**config.mk**
```make
export PLATFORM = asap7
export DESIGN_NAME = mem_access_unit
export DESIGN_NICKNAME = d
export VERILOG_FILES = /design/src/rtl/mips_mem_pkg.sv /design/src/rtl/load_align.sv /design/src/rtl/mem_access_unit.sv
export SDC_FILE = /design/constraint.sdc
export NUM_CORES = 1
export LEC_CHECK = 0
export ABC_AREA = 0
export BUFFER_PORTS_ARGS = -buffer_cell BUFx2_ASAP7_75t_R
export CAP_MARGIN = 10
export CORE_ASPECT_RATIO = 1.4
export CORE_MARGIN = 2
export CORE_UTILIZATION = 45
export CORNER = TC
export CTS_CLUSTER_SIZE = 24
export DETAILED_ROUTE_END_ITERATION = 16
export PLACE_DENSITY = 0.72
export SYNTH_ARGS = -nofsm -noshare
export SYNTH_HDL_FRONTEND = slang
export SYNTH_SLANG_ARGS = --single-unit
```
**constraint.sdc**
```tcl
# times in ps, capacitances in fF
create_clock -name clk -period 340 [get_ports clk]
set_input_delay 17 -clock clk [delete_from_list [all_inputs] [get_ports clk]]
set_output_delay 17 -clock clk [all_outputs]
set_load 5 [all_outputs]
```
**src/rtl/mips_mem_pkg.sv**
```systemverilog
// Shared MEM-stage definitions: MIPS load/store opcodes, access-size encodings
// and the request FSM states.
package mips_mem_pkg;

  localparam logic [5:0] OP_LB  = 6'b100000;
  localparam logic [5:0] OP_LH  = 6'b100001;
  localparam logic [5:0] OP_LW  = 6'b100011;
  localparam logic [5:0] OP_LBU = 6'b100100;
  localparam logic [5:0] OP_LHU = 6'b100101;
  localparam logic [5:0] OP_LWU = 6'b100111;
  localparam logic [5:0] OP_SB  = 6'b101000;
  localparam logic [5:0] OP_SH  = 6'b101001;
  localparam logic [5:0] OP_SW  = 6'b101011;

  // SZ_DWORD is only produced internally, for a 64-bit datapath
  localparam logic [1:0] SZ_BYTE  = 2'b00;
  localparam logic [1:0] SZ_HALF  = 2'b01;
  localparam logic [1:0] SZ_WORD  = 2'b11;
  localparam logic [1:0] SZ_DWORD = 2'b10;

  typedef enum logic {
    S_IDLE = 1'b0,
    S_WAIT = 1'b1
  } state_t;

endpackage

```
**src/rtl/load_align.sv**
```systemverilog
// Combinational load lane extraction: picks the byte/half/word at a byte lane
// of a memory word and sign- or zero-extends it to the full datapath width.
module load_align
  import mips_mem_pkg::*;
#(
  parameter int B = 32
) (
  input  logic [B-1:0]             rdata,
  input  logic [$clog2(B/8)-1:0]   lane,
  input  logic [1:0]               size,
  input  logic                     uns,
  output logic [B-1:0]             data
);

  logic [B-1:0] sh;

  assign sh = rdata >> {lane, 3'b000};

  always_comb begin
    case (size)
      SZ_BYTE: data = uns ? B'(sh[7:0])  : B'($signed(sh[7:0]));
      SZ_HALF: data = uns ? B'(sh[15:0]) : B'($signed(sh[15:0]));
      SZ_WORD: data = uns ? B'(sh[31:0]) : B'($signed(sh[31:0]));
      default: data = sh;
    endcase
  end

endmodule

```
**src/rtl/mem_access_unit.sv**
```systemverilog
// MIPS MEM stage: request/acknowledge data-memory access with byte-lane
// stores, extended sub-word loads, alignment/timeout errors and BEQ/BNE.
module mem_access_unit
  import mips_mem_pkg::*;
#(
  parameter int B       = 32,
  parameter int AW      = 32,
  parameter int TIMEOUT = 16
) (
  input  logic             clk,
  input  logic             rst_n,
  input  logic             valid_in,
  input  logic [AW-1:0]    addr_in,
  input  logic [B-1:0]     write_data,
  input  logic [5:0]       opcode,
  input  logic             mem_read,
  input  logic             mem_write,
  input  logic             zero,
  input  logic             branch_in,
  input  logic             branchNot_in,
  output logic             mem_req,
  output logic [B/8-1:0]   mem_we,
  output logic [AW-1:0]    mem_addr,
  output logic [B-1:0]     mem_wdata,
  input  logic [B-1:0]     mem_rdata,
  input  logic             mem_ack,
  output logic             stall_out,
  output logic             valid_out,
  output logic [B-1:0]     data_out,
  output logic             pcSrc_out,
  output logic             misalign_out,
  output logic             bus_err_out
);

  localparam int NBYTES = B / 8;
  localparam int LW     = $clog2(NBYTES);
  localparam int CW     = $clog2(TIMEOUT) + 1;

  state_t            state, state_nxt;
  logic [1:0]        size;
  logic [LW-1:0]     lane;
  logic              aligned, is_mem, accept, start, timed_out;
  logic [NBYTES-1:0] we_nxt;
  logic [B-1:0]      wdata_nxt, ld_data;
  logic [CW-1:0]     cnt;
  logic [1:0]        size_p1;
  logic [LW-1:0]     lane_p1;
  logic              uns_p1, load_p1;
  logic              unused_opcode;

  // opcode class bits are carried by mem_read/mem_write instead
  assign unused_opcode = ^opcode[5:3];

  assign lane      = addr_in[LW-1:0];
  assign is_mem    = mem_read | mem_write;
  assign accept    = valid_in & (state == S_IDLE);
  assign start     = accept & is_mem & aligned;
  assign timed_out = (state == S_WAIT) & ~mem_ack & (cnt == CW'(TIMEOUT - 1));

  always_comb begin
    case (opcode[1:0])
      2'b00:   size = SZ_BYTE;
      2'b01:   size = SZ_HALF;
      default: size = (B == 64 && opcode[4]) ? SZ_DWORD : SZ_WORD;
    endcase
  end

  always_comb begin
    case (size)
      SZ_BYTE: aligned = 1'b1;
      SZ_HALF: aligned = ~addr_in[0];
      SZ_WORD: aligned = (addr_in[1:0] == 2'b00);
      default: aligned = (addr_in[2:0] == 3'b000);
    endcase
  end

  always_comb begin
    we_nxt    = '0;
    wdata_nxt = write_data;
    case (size)
      SZ_BYTE: begin
        we_nxt    = NBYTES'(1) << lane;
        wdata_nxt = {NBYTES{write_data[7:0]}};
      end
      SZ_HALF: begin
        we_nxt    = NBYTES'(3) << lane;
        wdata_nxt = {(NBYTES/2){write_data[15:0]}};
      end
      SZ_WORD: begin
        we_nxt    = NBYTES'(15) << lane;
        wdata_nxt = {(NBYTES/4){write_data[31:0]}};
      end
      default: we_nxt = '1;
    endcase
    if (!mem_write) we_nxt = '0;
  end

  always_ff @(posedge clk or negedge rst_n) begin
    if (!rst_n) state <= S_IDLE;
    else        state <= state_nxt;
  end

  always_comb begin
    state_nxt = state;
    case (state)
      S_IDLE:  if (start) state_nxt = S_WAIT;
      S_WAIT:  if (mem_ack || timed_out) state_nxt = S_IDLE;
      default: state_nxt = S_IDLE;
    endcase
  end

  always_comb begin
    stall_out = start | (state == S_WAIT);
  end

  load_align #(.B(B)) u_load_align (
    .rdata (mem_rdata),
    .lane  (lane_p1),
    .size  (size_p1),
    .uns   (uns_p1),
    .data  (ld_data)
  );

  // request issue (p0 -> p1) and completion (p1 -> result)
  always_ff @(posedge clk or negedge rst_n) begin
    if (!rst_n) begin
      mem_req      <= 1'b0;
      mem_we       <= '0;
      mem_addr     <= '0;
      mem_wdata    <= '0;
      valid_out    <= 1'b0;
      data_out     <= '0;
      pcSrc_out    <= 1'b0;
      misalign_out <= 1'b0;
      bus_err_out  <= 1'b0;
      cnt          <= '0;
      size_p1      <= SZ_BYTE;
      lane_p1      <= '0;
      uns_p1       <= 1'b0;
      load_p1      <= 1'b0;
    end else begin
      valid_out <= 1'b0;
      if (state == S_IDLE) begin
        if (accept && !start) begin
          valid_out    <= 1'b1;
          pcSrc_out    <= (branch_in & zero) | (branchNot_in & ~zero);
          misalign_out <= is_mem & ~aligned;
          bus_err_out  <= 1'b0;
          data_out     <= '0;
        end
        if (start) begin
          mem_req   <= 1'b1;
          mem_we    <= we_nxt;
          mem_addr  <= {addr_in[AW-1:LW], LW'(0)};
          mem_wdata <= wdata_nxt;
          cnt       <= '0;
          size_p1   <= size;
          lane_p1   <= lane;
          uns_p1    <= opcode[2];
          load_p1   <= mem_read & ~mem_write;
        end
      end else begin
        cnt <= cnt + CW'(1);
        if (mem_ack || timed_out) begin
          mem_req      <= 1'b0;
          mem_we       <= '0;
          valid_out    <= 1'b1;
          pcSrc_out    <= 1'b0;
          misalign_out <= 1'b0;
          bus_err_out  <= ~mem_ack;
          data_out     <= (mem_ack && load_p1) ? ld_data : '0;
        end
      end
    end
  end

endmodule

```
; Word-level counts from Yosys, hierarchy flattened
; Index checks and enable logic that the tools add are counted.
[totals]
reg_bits = 115
input_bits = 111
out_inout_bits = 106
elab_cells = 91
[classes]
addsub = 1
eq_ne = 6
shifts = 4
muxes = 33
bitwise_logic = 18
n_reduce_logical = 14
[op_table]
columns = op, count
row1 = $mux W32, 6
row2 = $pmux W32 S2, 2
row3 = $shr A32 B5 Y32, 1
row4 = $mux W4, 4
row5 = $mux W1, 15
row6 = $pmux W4 S3, 1
row7 = $mux W5, 2
row8 = $and A1 B1 Y1, 9
row9 = $logic_not A2 Y1, 4
row10 = $eq A2 B1 Y1 const B, 3
row11 = $not A1 Y1, 6
row12 = $reduce_and A2 Y1, 3
row13 = $add A5 B1 Y5 const B, 1
row14 = $eq A5 B4 Y1 const B, 1
row15 = $pmux W2 S2, 1
row16 = $reduce_bool A2 Y1, 2
row17 = $shl A1 B2 Y4 const A, 1
row18 = $shl A2 B2 Y4 const A, 1
row19 = $shl A4 B2 Y4 const A, 1
row20 = $logic_not A3 Y1, 1
row21 = $or A1 B1 Y1, 3
row22 = $pmux W1 S3, 1
row23 = $eq A2 B2 Y1 const B, 1
row24 = $logic_and A1 B1 Y1, 2
row25 = other kinds (4), 4

; Depth between registers and ports, before layout
; Gate-level depths: netlist of the first run.
[logic_depth]
depth_word = 9
mapped_depth = 8
depth_no_buf = 6

; Hierarchy
; From an unflattened synthesis of the first run, not the netlist that was laid out.
[hier_totals]
hier_cells = 701
hier_area_um2 = 93.297
[modules_own_cells]
columns = module, instances, cells_each, area_each_um2, seq_area_each_um2
row1 = mem_access_unit, 1, 553, 80.277, 43.594
row2 = load_align, 1, 148, 13.020, 0.000

; Worst setup path after synthesis of the first run
; Ideal clock, no wire load.
[synth_path]
kind = register to register
startpoint = register cnt[1]
endpoint = register misalign_out
setup_time_ps = 18.9
arrival_ps = 256.0
required_time_ps = 321.1
path_slack_ps = 65.1
stages_incl_launch_ff = 8
n_path_buf = 1
period_less_slack_ps = 274.9
path_cell_list = DFFASRHQNx1 OR4x1 OA21x2 OA22x2 BUFx6f INVx4 AND4x1 AO21x2
[synth_via]
elab_chain_len = 5
[synth_lines]
columns = element, line
row1 = start: declaration, mem_access_unit.sv:45  ; logic [CW-1:0] cnt;
row2 = start signal: assignment, mem_access_unit.sv:163  ; cnt <= cnt + CW'(1);
row3 = $eq A5 B4 Y1, mem_access_unit.sv:58  ; assign timed_out = (state == S_WAIT) & ~mem_ack & (cnt == CW'(TIMEOUT - 1));
row4 = $and A1 B1 Y1, mem_access_unit.sv:58
row5 = $logic_or A1 B1 Y1, mem_access_unit.sv:164  ; if (mem_ack || timed_out) begin
row6 = $ne A2 B1 Y1 (no source line), -
row7 = $reduce_and A2 Y1 (no source line), -
row8 = end signal: assignment, mem_access_unit.sv:147  ; misalign_out <= is_mem & ~aligned;
row9 = end: declaration, mem_access_unit.sv:31  ; output logic misalign_out,
; Every way passes these cells.
; A chain may end at the register's enable or synchronous reset.

; Final worst setup path of the first run
[layout_path]
startpoint = register state
endpoint = output stall_out
[layout_via]
elab_chain_len = 5
[layout_lines]
columns = element, line
row1 = start: declaration, mem_access_unit.sv:39  ; state_t state, state_nxt;
row2 = start signal: assignment, mem_access_unit.sv:100  ; else state <= state_nxt;
row3 = $not A1 Y1 (no source line), -
row4 = $and A1 B1 Y1, mem_access_unit.sv:56  ; assign accept = valid_in & (state == S_IDLE);
row5 = $and A1 B1 Y1 (2 in series), mem_access_unit.sv:57  ; assign start = accept & is_mem & aligned;
row6 = $or A1 B1 Y1 *, mem_access_unit.sv:113  ; stall_out = start | (state == S_WAIT);
row7 = end: declaration, mem_access_unit.sv:27  ; output logic stall_out,
; Mark *: on every way between the ends. The rest lies on a longest branch, timed or not.

==> results of run 1 <==
[placed cells by master (no fill, tap or decap), drive strengths merged, types with 4 or more instances in the layout]
master / n
BUF: 446
INV: 151
DFFASRHQN: 115
TIEHI: 115
AO21: 88
AND2: 69
NAND2: 45
OA211: 41
AO22: 31
AOI21: 24
OR3: 19
AND3: 15
OA21: 13
AND4: 7
NOR2: 6
OR2: 4
OAI21: 4
[power groups by stage]
stage | clock (mW) | sequential (mW) | combinational [mW]
after floorplan | 0 | 0.493 | 0.476
after global placement | 0 | 0.499 | 0.625
after detailed placement | 0 | 0.500 | 0.628
after CTS | 0.455 | 0.494 | 0.668
after global routing | 0.469 | 0.499 | 0.701
final | 0.451 | 0.495 | 0.671
[final cells by class]
cell class | count | share of cell area (%)
clock buffers | 20 | 2.96
tie cells | 117 | 3.84
flip-flops and latches | 115 | 32.7
inverters | 141 | 4.66
repair buffers | 426 | 23.8
well taps | 122 | 2.67
multi-input cells | 377 | 28.2
clock inverters | 12 | 1.17
[metal layers]
metal  part of all wire (%)  global-route usage (%)
M3                       50                    20.2
M6                        0                       0
M4                       15                    6.00
M5                      4.6                    2.98
M7                        0                       0
M2                       31                    17.5
[state kept, by name (all words and copies together), names as in the netlist]
name / count
state: 1
bus_err_out: 1
mem_we: 4
mem_addr: 30
mem_wdata: 32
pcSrc_out: 1
misalign_out: 1
size_p1: 2
lane_p1: 2
cnt: 5
mem_req: 1
uns_p1: 1
data_out: 32
load_p1: 1
valid_out: 1
[logic make-up after synthesis]
logic type      Yosys count  synth area share, %
compound gates          207                 24.5
simple gates            169                 16.4
xor+xnor                  1                0.175
flops                   115                 47.6
buf+inv                 190                 11.2
other cells               2               0.0955
[stage by stage]
stage	util, %	instances	setup slack [ps]	area (um2)
after detailed placement	57.5	1101	43.7	114
after CTS	67.3	1322	3.95	133
after floorplan	-	799	65.1	96.7
final	67.6	1330	33.5	133
after global routing	67.6	1330	22.0	133
after global placement	57.5	1101	46.2	114
[timing repair]
action                                  in CTS  in global routing
hold buffers                               189                  8
endpoints found under the hold margin      119                  8
endpoints found under the setup margin       0                  1
resized for setup                            0                  1
[worst min-delay path, delay by kind of cell]
family / cells / cell delay [ps]
buf+inv: 5 / 94
[path summary, 6_finish.rpt]
kind	start	end	slack [ps]	depth (start not counted)
worst min-delay path	rst_n	cnt[1]	-0.6	5
worst max register to register	cnt[1]	data_out[23]	35	5
worst max-delay path	state	stall_out	33	3
max in group asynchronous	rst_n	mem_wdata[27]	272	5
worst min register to register	mem_wdata[15]	mem_wdata[15]	58	1
min in group clk	mem_rdata[24]	data_out[24]	3	4
==> results by group, run 1 <==
Yosys
  – Distinct cells, synth: 34
  – Cells after Synth: around 680
  – Synth top area share: a little under half
  – Ys Warns: 1
  – Syn_area_per_cell: around 0.13 um2
  – Top cells by area, synth: DFFASRHQNx1 48%, AO21x1 8.3%, INVx1 6.7%, AND2x2 6.6%, OA211x2 5.2%
  – Most common cell in the netlist: INVx1
  – Largest area contributor in the synthesized netlist: DFFASRHQNx1
  – Seq cells post-synth: about 120
  – Most frequent cells after synthesis: 140 x INVx1, 115 x DFFASRHQNx1, 87 x AO21x1, 69 x AND2x2, 45 x NAND2x1
  – Main synth FF type: DFFASRHQNx1
  – Async SR Flop Fraction: 100%
  – Register area share after synthesis: about 48%
  – Syn Std Cell Area: just over 90 um2

Clock network
  – Root Driver: BUFx4
  – Setup Buffers After CTS: 0
  – Number of buffers created by CTS: 17
  – Clock-pin slew on the worst setup and hold paths: 15 ps
  – CTS Sinks: 115
  – Clock buffer depth: 2
  – Worst skew pair latency: a little over 80 ps
  – Htree depth: 4
  – CTS tree: built

Die
  – Die W: around 16 um
  – Core area: between 150 and 200 um2
  – DIE AREA: roughly 340 um2
  – Rows: between 60 and 70
  – Vert. Die Dim: about 21 um
  – Starting Density: between 40% and 50%
  – IO Count: 217

Global routing
  – First-pass GRT wire length: just over 4 mm
  – Vias in the first global route: roughly 7600
  – Pin count of the biggest net entering global routing: between 40 and 50
  – GRT Total Usage: 9.53%
  – Grt ovf: 0

STA
  – Worst Skew: roughly 4.8 ps
  – Setup Viol. Count Final: 0
  – Fmax: between 3000 and 4000 MHz
  – Final hold viol count: 1
  – Worst Max-Slew Pin Slew: between 150 and 200 ps
  – RSZ-0062 raised after global routing: no
  – Clock period minus worst slack: 307 ps
  – Slew margin rel.: about 51%
  – Fin Setup TNS: 0 ps
  – Tcrit/Tclk final: 90.2%
  – WHS: -0.644 ps
  – Slew Limit Fails: 0

Setup path
  – Buf/Inv on CP: 2
  – Crit path DAT: 290 ps
  – Kind of cell adding the most delay to the critical path: flip-flops
  – Worst Setup Start Kind: flop
  – WS Path Type: flop to output port
  – Critical path, cell by cell: INVx1 -> AO21x2 -> BUFx2
  – Worst path max stage delay: a little under 80 ps
  – Worst path required time: 323 ps
  – CP max FO: 10
  – CP Capture Type: output port
  – CP max-delay cell: DFFASRHQNx1

Pwr
  – Switching pwr: between 600 and 700 uW
  – Seq pwr share: between 30% and 40%
  – VDD IR max: between 4 and 5 mV
  – Clock Power Share: between 20% and 30%
  – Logic pwr share: 41.5%
  – Post-layout power: 1.62 mW
  – Static leakage: approximately 100 nW
  – Pwr Density: 12100 mW/mm2
  – Sw Ratio: between 30% and 40%
  – Pint: approximately 990 uW

Routing
  – Routed M2 length: 817 um
  – DR DRC count: 0
  – DR vias/cell: 6.17
  – Final ANT Viol Nets: 0
  – Routed wl M4: 389 um
  – Final WL: 2.68 mm
  – Routed WL per cell: 2.01 um
  – WL M3: 1.35 mm
  – Drt pass-1 iters: 4
  – Via count: just over 8000
  – Initial drt markers: 250

Layout
  – Nets: between 1000 and 1500
  – Sequential Area: around 44 um2
  – Ratio of cells with drive above 1 in the final layout: between 50 and 60%
  – Area added between synthesis and finish: 45.6%
  – Diodes inserted: 0
  – Fillers: between 900 and 1000
  – Multi-input gate area: 37.7 um2

Worst hold path
  – Worst Hold Class: primary input to async pin

Placement
  – Placer Congestion: 0.564
  – Detail Placement HPWL: around 1.9 mm
  – # port buffers: roughly 210

Status
  – Status: finished, violations left
  – Failing checks: hold timing

Run
  – Max Cap Violations: 0
(Power assumes the default switching activity.)
==> run 2: changes to the inputs <==
CORE_MARGIN = 2.5   (was 2)
==> results by group, run 2 (synthesis gave the netlist of run 1 again) <==
Setup path
  – Reg-to-reg endpoint: data_out[27]
  – CP Capture Type: flop
  – CP max FO: 34 (+24)
  – CP endpoint: data_out[27]
  – CP max-delay cell: DFFASRHQNx1
  – Worst Setup SP: cnt[1]
  – Cells on worst reg2reg path: 5 (unchanged)
  – Crit path DAT: 379 ps (+89 ps)
  – Worst path required time: 415 ps (+92 ps)
  – WS Path Type: flop to flop
  – Critical path, cell by cell: OR4x1 -> OA21x2 -> OA22x2 -> BUFx3 -> AO22x2
  – Buf/Inv on CP: 1 (-1)
  – Worst Setup Start Kind: flop
  – Crit. path cell count: 5 (+2)
  – Kind of cell adding the most delay to the critical path: compound AO/OA/AOI/OAI gates
  – Reg2Reg Setup Slack: 36 ps (about the same)
  – Worst path max stage delay: 77 ps (-2 ps)
  – Crit Reg-Reg Startpoint: cnt[1]

Clock network
  – CTS tree: built
  – Clock buffer depth: 2 (unchanged)
  – Clock-pin slew on the worst setup and hold paths: 15 ps (about the same)
  – Htree depth: 4 (unchanged)
  – Root Driver: BUFx4
  – Number of buffers created by CTS: 17 (unchanged)
  – CTS Sinks: 115 (unchanged)
  – Setup Buffers After CTS: 0 (unchanged)
  – Worst skew pair latency: 83 ps (about the same)

Pwr
  – Sw Ratio: 39.2% (+0.23 points)
  – Logic pwr share: 41.9% (+0.4 points)
  – Clock Power Share: 27.3% (-0.6 points)
  – Static leakage: 100 nW (-2.3%)
  – Seq pwr share: 30.8% (+0.2 points)
  – Pint: 974 uW (-1.4%)
  – Pwr Density: 12100 mW/mm2 (-0.12%)
  – VDD IR max: 4.06 mV (-18%)
  – Switching pwr: 627 uW (-0.45%)

Routing
  – Via count: 8090 (-1.5%)
  – Final WL: 2.73 mm (+1.9%)
  – Routed WL per cell: 2.06 um (+2.6%)
  – DR DRC count: 0 (unchanged)
  – Initial drt markers: 255 (+2.0%)
  – Final ANT Viol Nets: 0 (unchanged)
  – DR vias/cell: 6.12 (-0.80%)
  – Drt pass-1 iters: 4 (unchanged)

Layout
  – Commonest non-fill, non-tap cell in the layout: BUFx2
  – Multi-input gate area: 37.6 um2 (about the same)
  – Sequential Area: 43.6 um2 (unchanged)
  – Biggest regs: data_out: 32 flops, mem_wdata: 32 flops, mem_addr: 30 flops
  – Fillers: 1020 (+5.5%)
  – Nets: 1297 (-0.69%)
  – Diodes inserted: 0 (unchanged)
  – Ratio of cells with drive above 1 in the final layout: 50.6% (-0.45 points)
  – Most frequent cells in the layout: 399 x BUFx2, 140 x INVx1, 115 x DFFASRHQNx1, 115 x TIEHIx1, 87 x AO21x1
  – Area added between synthesis and finish: 44.2%

Worst hold path
  – Worst Hold Class: primary input to flop

Global routing
  – GRT Total Usage: 8.68% (-0.85 points)
  – First-pass GRT wire length: 4.08 mm (+0.39%)
  – Pin count of the biggest net entering global routing: 48 (+4.3%)
  – Vias in the first global route: 7673 (+0.64%)
  – Grt ovf: 0 (unchanged)

Die
  – IO Count: 217 (unchanged)
  – Starting Density: 46.4% (unchanged)
  – Core area: 197 um2 (unchanged)
  – Vert. Die Dim: 21.9 um (+4.8%)
  – Die W: 17.1 um (+6.2%)
  – Rows: 61 (unchanged)
  – DIE AREA: 373 um2 (+11%)

STA
  – Slew margin rel.: 29.0% (-22 points)
  – Fmax: 3290 MHz (+0.99%)
  – Setup ws final: 36.5 ps (+3.02 ps)
  – Final hold viol count: 0 (-1)
  – Worst Max-Slew Pin Slew: 227 ps (+71.7 ps)
  – Slew Limit Fails: 0 (unchanged)
  – Setup Viol. Count Final: 0 (unchanged)
  – Clock period minus worst slack: 304 ps (-3.02 ps)
  – Fin Setup TNS: 0 ps (unchanged)
  – Tcrit/Tclk final: 89.3% (-0.89 points)
  – WHS: 4.03 ps (+4.67 ps)
  – Worst Skew: 5.27 ps (+0.494 ps)
  – RSZ-0062 raised after global routing: no

Placement
  – Detail Placement HPWL: 1.98 mm (+5.2%)
  – Pre-CTS WS: 48.0 ps (+4.34 ps)
  – # port buffers: 211 (unchanged)
  – Placer Congestion: 0.560 (-0.73%)

Run
  – Max Cap Violations: 0 (unchanged)

Status
  – Status: complete, no violations
run 2: cell count changes in the layout (fill, tap and decap cells not counted), sizes merged:
| cell | previous run | this run |
|---|---|---|
| CKINVDC | 2 | 1 |
| INV | 151 | 153 |
| BUF | 446 | 436 |
run 2: worst reg2reg max path, stage by stage, from the launching register on:
cell         delay [ps]
DFFASRHQNx1          77
OR4x1                52
OA21x2               35
OA22x2               33
BUFx3                39
AO22x2               59
run 2: stage by stage:
step                      util, %  total power [mW]  instance area, um2  instances
after floorplan                 -             0.969                96.7        799
after global placement       57.4              1.13                 113       1100
after detailed placement     57.4              1.13                 113       1100
after CTS                    66.4              1.60                 131       1305
after global routing         66.9              1.65                 132       1321
final                        66.9              1.60                 132       1321
run 2: how the worst min path moves through the flow:
stage | from | end | slack (ps) | cells after the start
after floorplan | rst_n | bus_err_out | -4 | 0
after global placement | rst_n | mem_wdata[20] | 41 | 1
after detailed placement | rst_n | mem_wdata[28] | 42 | 1
after CTS | addr_in[19] | mem_addr[19] | 0.2 | 5
after global routing | addr_in[29] | mem_addr[29] | 0.3 | 5
final | addr_in[23] | mem_addr[23] | 4 | 5
run 2: final cells by class:
class	count	area share (%)
multi-input combinational	377	28.5
clock inverter	13	1.09
clock buffer	19	2.81
tap	122	2.69
tie	117	3.87
timing repair buffer	417	23.4
sequential	115	33.0
inverter	141	4.70
run 2: routing by layer:
metal / part of all wire (%) / routed length, um / vias up / global-route usage (%)
M7: 0 / 0 / - / 0
M6: 0 / 0 / 0 / 0
M5: 5.0 / 136 / 2 / 3.10
M4: 15 / 401 / 124 / 5.43
M3: 50 / 1370 / 560 / 18.3
M2: 30 / 817 / 4302 / 15.6
M1: - / - / 3102 / -
run 2: what timing repair did:
item	in CTS	in global routing
setup endpoints to repair	0	0
gates resized for setup	0	0
hold buffers	173	16
hold endpoints to repair	134	16
run 2: power by group through the flow:
stage,Clock (mW),Sequential [mW],Combinational [mW]
floorplan,0,0.493,0.476
global placement,0,0.498,0.627
detailed placement,0,0.499,0.630
CTS,0.440,0.493,0.668
global route,0.455,0.498,0.702
finish,0.437,0.493,0.671
==> run 3: changes to the inputs <==
CORE_ASPECT_RATIO = 0.7   (was 1.4)
==> results by group, run 3 (synthesis gave the netlist of run 1 again) <==
Status
  – Status: complete, no violations

STA
  – Slew Limit Fails: 0 (unchanged)
  – Worst Max-Slew Pin Slew: 216 ps (-11.1 ps)
  – Fmax: 3170 MHz (-3.9%)
  – Clock period minus worst slack: 316 ps (+12.4 ps)
  – Worst Skew: 5.33 ps (+0.0658 ps)
  – Fin Setup TNS: 0 ps (unchanged)
  – Final hold viol count: 0 (unchanged)
  – Tcrit/Tclk final: 92.9% (+3.7 points)
  – Slew margin rel.: 32.4% (+3.5 points)
  – RSZ-0062 raised after global routing: no
  – Setup Viol. Count Final: 0 (unchanged)

Die
  – DIE AREA: 374 um2 (about the same)
  – Vert. Die Dim: 16.9 um (-23%)
  – Rows: 43 (-30%)
  – Die W: 22.1 um (+29%)
  – Core area: 197 um2 (about the same)
  – IO Count: 217 (unchanged)
  – Starting Density: 46.4% (about the same)

Setup path
  – WS Path Type: flop to flop
  – Critical path, cell by cell: BUFx3 -> AND3x2 -> BUFx3 -> OA211x2 -> BUFx2 -> AOI21x1 -> BUFx2
  – Reg2Reg Setup Slack: 24 ps (-12 ps)
  – Kind of cell adding the most delay to the critical path: buffers and inverters
  – Worst Setup SP: state
  – Crit Reg-Reg Startpoint: state
  – CP max-delay cell: DFFASRHQNx1
  – Crit. path cell count: 7 (+2)
  – Cells on worst reg2reg path: 7 (+2)
  – CP Capture Type: flop
  – Worst path required time: 405 ps (-10 ps)
  – Buf/Inv on CP: 4 (+3)
  – Worst path max stage delay: 66 ps (-12 ps)
  – Reg-to-reg endpoint: mem_wdata[20]
  – CP max FO: 21 (-38%)
  – Worst Setup Start Kind: flop
  – Crit path DAT: 381 ps (+3 ps)

Routing
  – Final ANT Viol Nets: 0 (unchanged)
  – Via count: 8258 (+2.1%)
  – Drt pass-1 iters: 4 (unchanged)
  – Routed wl M4: 383 um (-4.5%)
  – Final WL: 2.78 mm (+1.9%)
  – Initial drt markers: 192 (-25%)
  – DR DRC count: 0 (unchanged)
  – DR vias/cell: 6.41 (+4.7%)
  – Routed WL per cell: 2.16 um (+4.5%)
  – Routed M2 length: 1.01 mm (+23%)
  – WL M3: 1.20 mm (-13%)

Layout
  – Ratio of cells with drive above 1 in the final layout: 50.7% (+0.12 points)
  – Design Area, Final: 132 um2 (+0.13%)
  – Biggest regs: data_out: 32 flops, mem_wdata: 32 flops, mem_addr: 30 flops
  – Area added between synthesis and finish: 44.4%
  – Nets: 1300 (+0.23%)
  – Most frequent cells in the layout: 398 x BUFx2, 140 x INVx1, 115 x DFFASRHQNx1, 115 x TIEHIx1, 87 x AO21x1
  – Final Util: 67.0% (+0.074 points)
  – Commonest non-fill, non-tap cell in the layout: BUFx2
  – Diodes inserted: 0 (unchanged)

Worst hold path
  – Min-delay src: addr_in[1]
  – Worst Hold Class: primary input to flop
  – Worst min-delay path endpoint: lane_p1[1]
  – WHS Path Cells: 4 (-1)

Clock network
  – CTS Hold Bufs: 179 (+3.5%)
  – CTS tree: built
  – Clock buffer depth: 2 (unchanged)
  – Clock-pin slew on the worst setup and hold paths: 15 ps (about the same)
  – Root Driver: BUFx4
  – Worst skew pair latency: 84 ps (about the same)
  – Setup Buffers After CTS: 0 (unchanged)
  – Htree depth: 4 (unchanged)
  – Number of buffers created by CTS: 17 (unchanged)
  – CTS Sinks: 115 (unchanged)
  – Post-CTS sizing: 0 (unchanged)

Global routing
  – Pin count of the biggest net entering global routing: 44 (-8.3%)
  – First-pass GRT wire length: 4.16 mm (+1.9%)
  – Vias in the first global route: 7603 (-0.91%)
  – GRT Total Usage: 8.81% (+0.13 points)
  – Grt ovf: 0 (unchanged)

Pwr
  – VDD IR max: 4.40 mV (+8.5%)
  – Static leakage: 101 nW (+1.4%)
  – Pwr Density: 12200 mW/mm2 (+1.1%)
  – Post-layout power: 1.62 mW (+1.3%)

Placement
  – Area after DPL: 113 um2 (-0.41%)
  – # port buffers: 211 (unchanged)
  – Placer Congestion: 0.550 (-1.8%)
  – Detail Placement HPWL: 2.00 mm (+1.2%)

Run
  – Max Cap Violations: 0 (unchanged)
## run 3: cell count changes in the layout (fill, tap and decap cells not counted), moves of 2 or more
cell	delta
INVx3	-2
BUFx6f	+4
BUFx8	-2
CKINVDCx6p67	+2
## run 3: per-stage QoR
stage                     setup WS (ps)  hold slack [ps]  instances
after global placement             43.1             41.9       1068
after detailed placement           42.4             42.6       1068
after floorplan                    65.1            -4.16        799
after global routing               15.4           -0.613       1288
after CTS                          33.9            0.166       1279
final                              24.1             3.31       1288
## run 3: worst max-delay path by stage
stage,endpoint,slack (ps)
after floorplan,misalign_out,65
after global placement,data_out[31],43
after detailed placement,data_out[27],42
after CTS,mem_wdata[23],34
after global routing,mem_wdata[20],15
final,mem_wdata[20],24
## run 3: per-layer routing
metal	track usage, %	vias up	share of wire [%]
M7	0	-	0
M6	0	0	0
M5	3.53	0	6.7
M4	4.85	160	14
M3	15.6	618	43
M2	19.6	4372	36
M1	-	3108	-
## run 3: final cells by class
cell class	instances	area, um2
Clock inverter	14	2.30
Tap cell	86	2.51
Timing Repair Buffer	420	31.4
Tie cell	117	5.12
Fill cell	1012	65.1
Inverter	141	6.21
Clock buffer	18	3.57
Multi-Input combinational cell	377	37.6
Sequential cell	115	43.6
## run 3: report_power, final
group	leakage (nW)	total, mW	switching (mW)	internal [mW]
clock	7.15	0.449	0.206	0.243
combinational	75.2	0.678	0.391	0.287
sequential	19.0	0.494	0.0476	0.446
## run 3: worst min-delay path, cell delays in order
cell	delay, ps
BUFx2	15
BUFx2	24
AND2x2	24
AO21x1	18
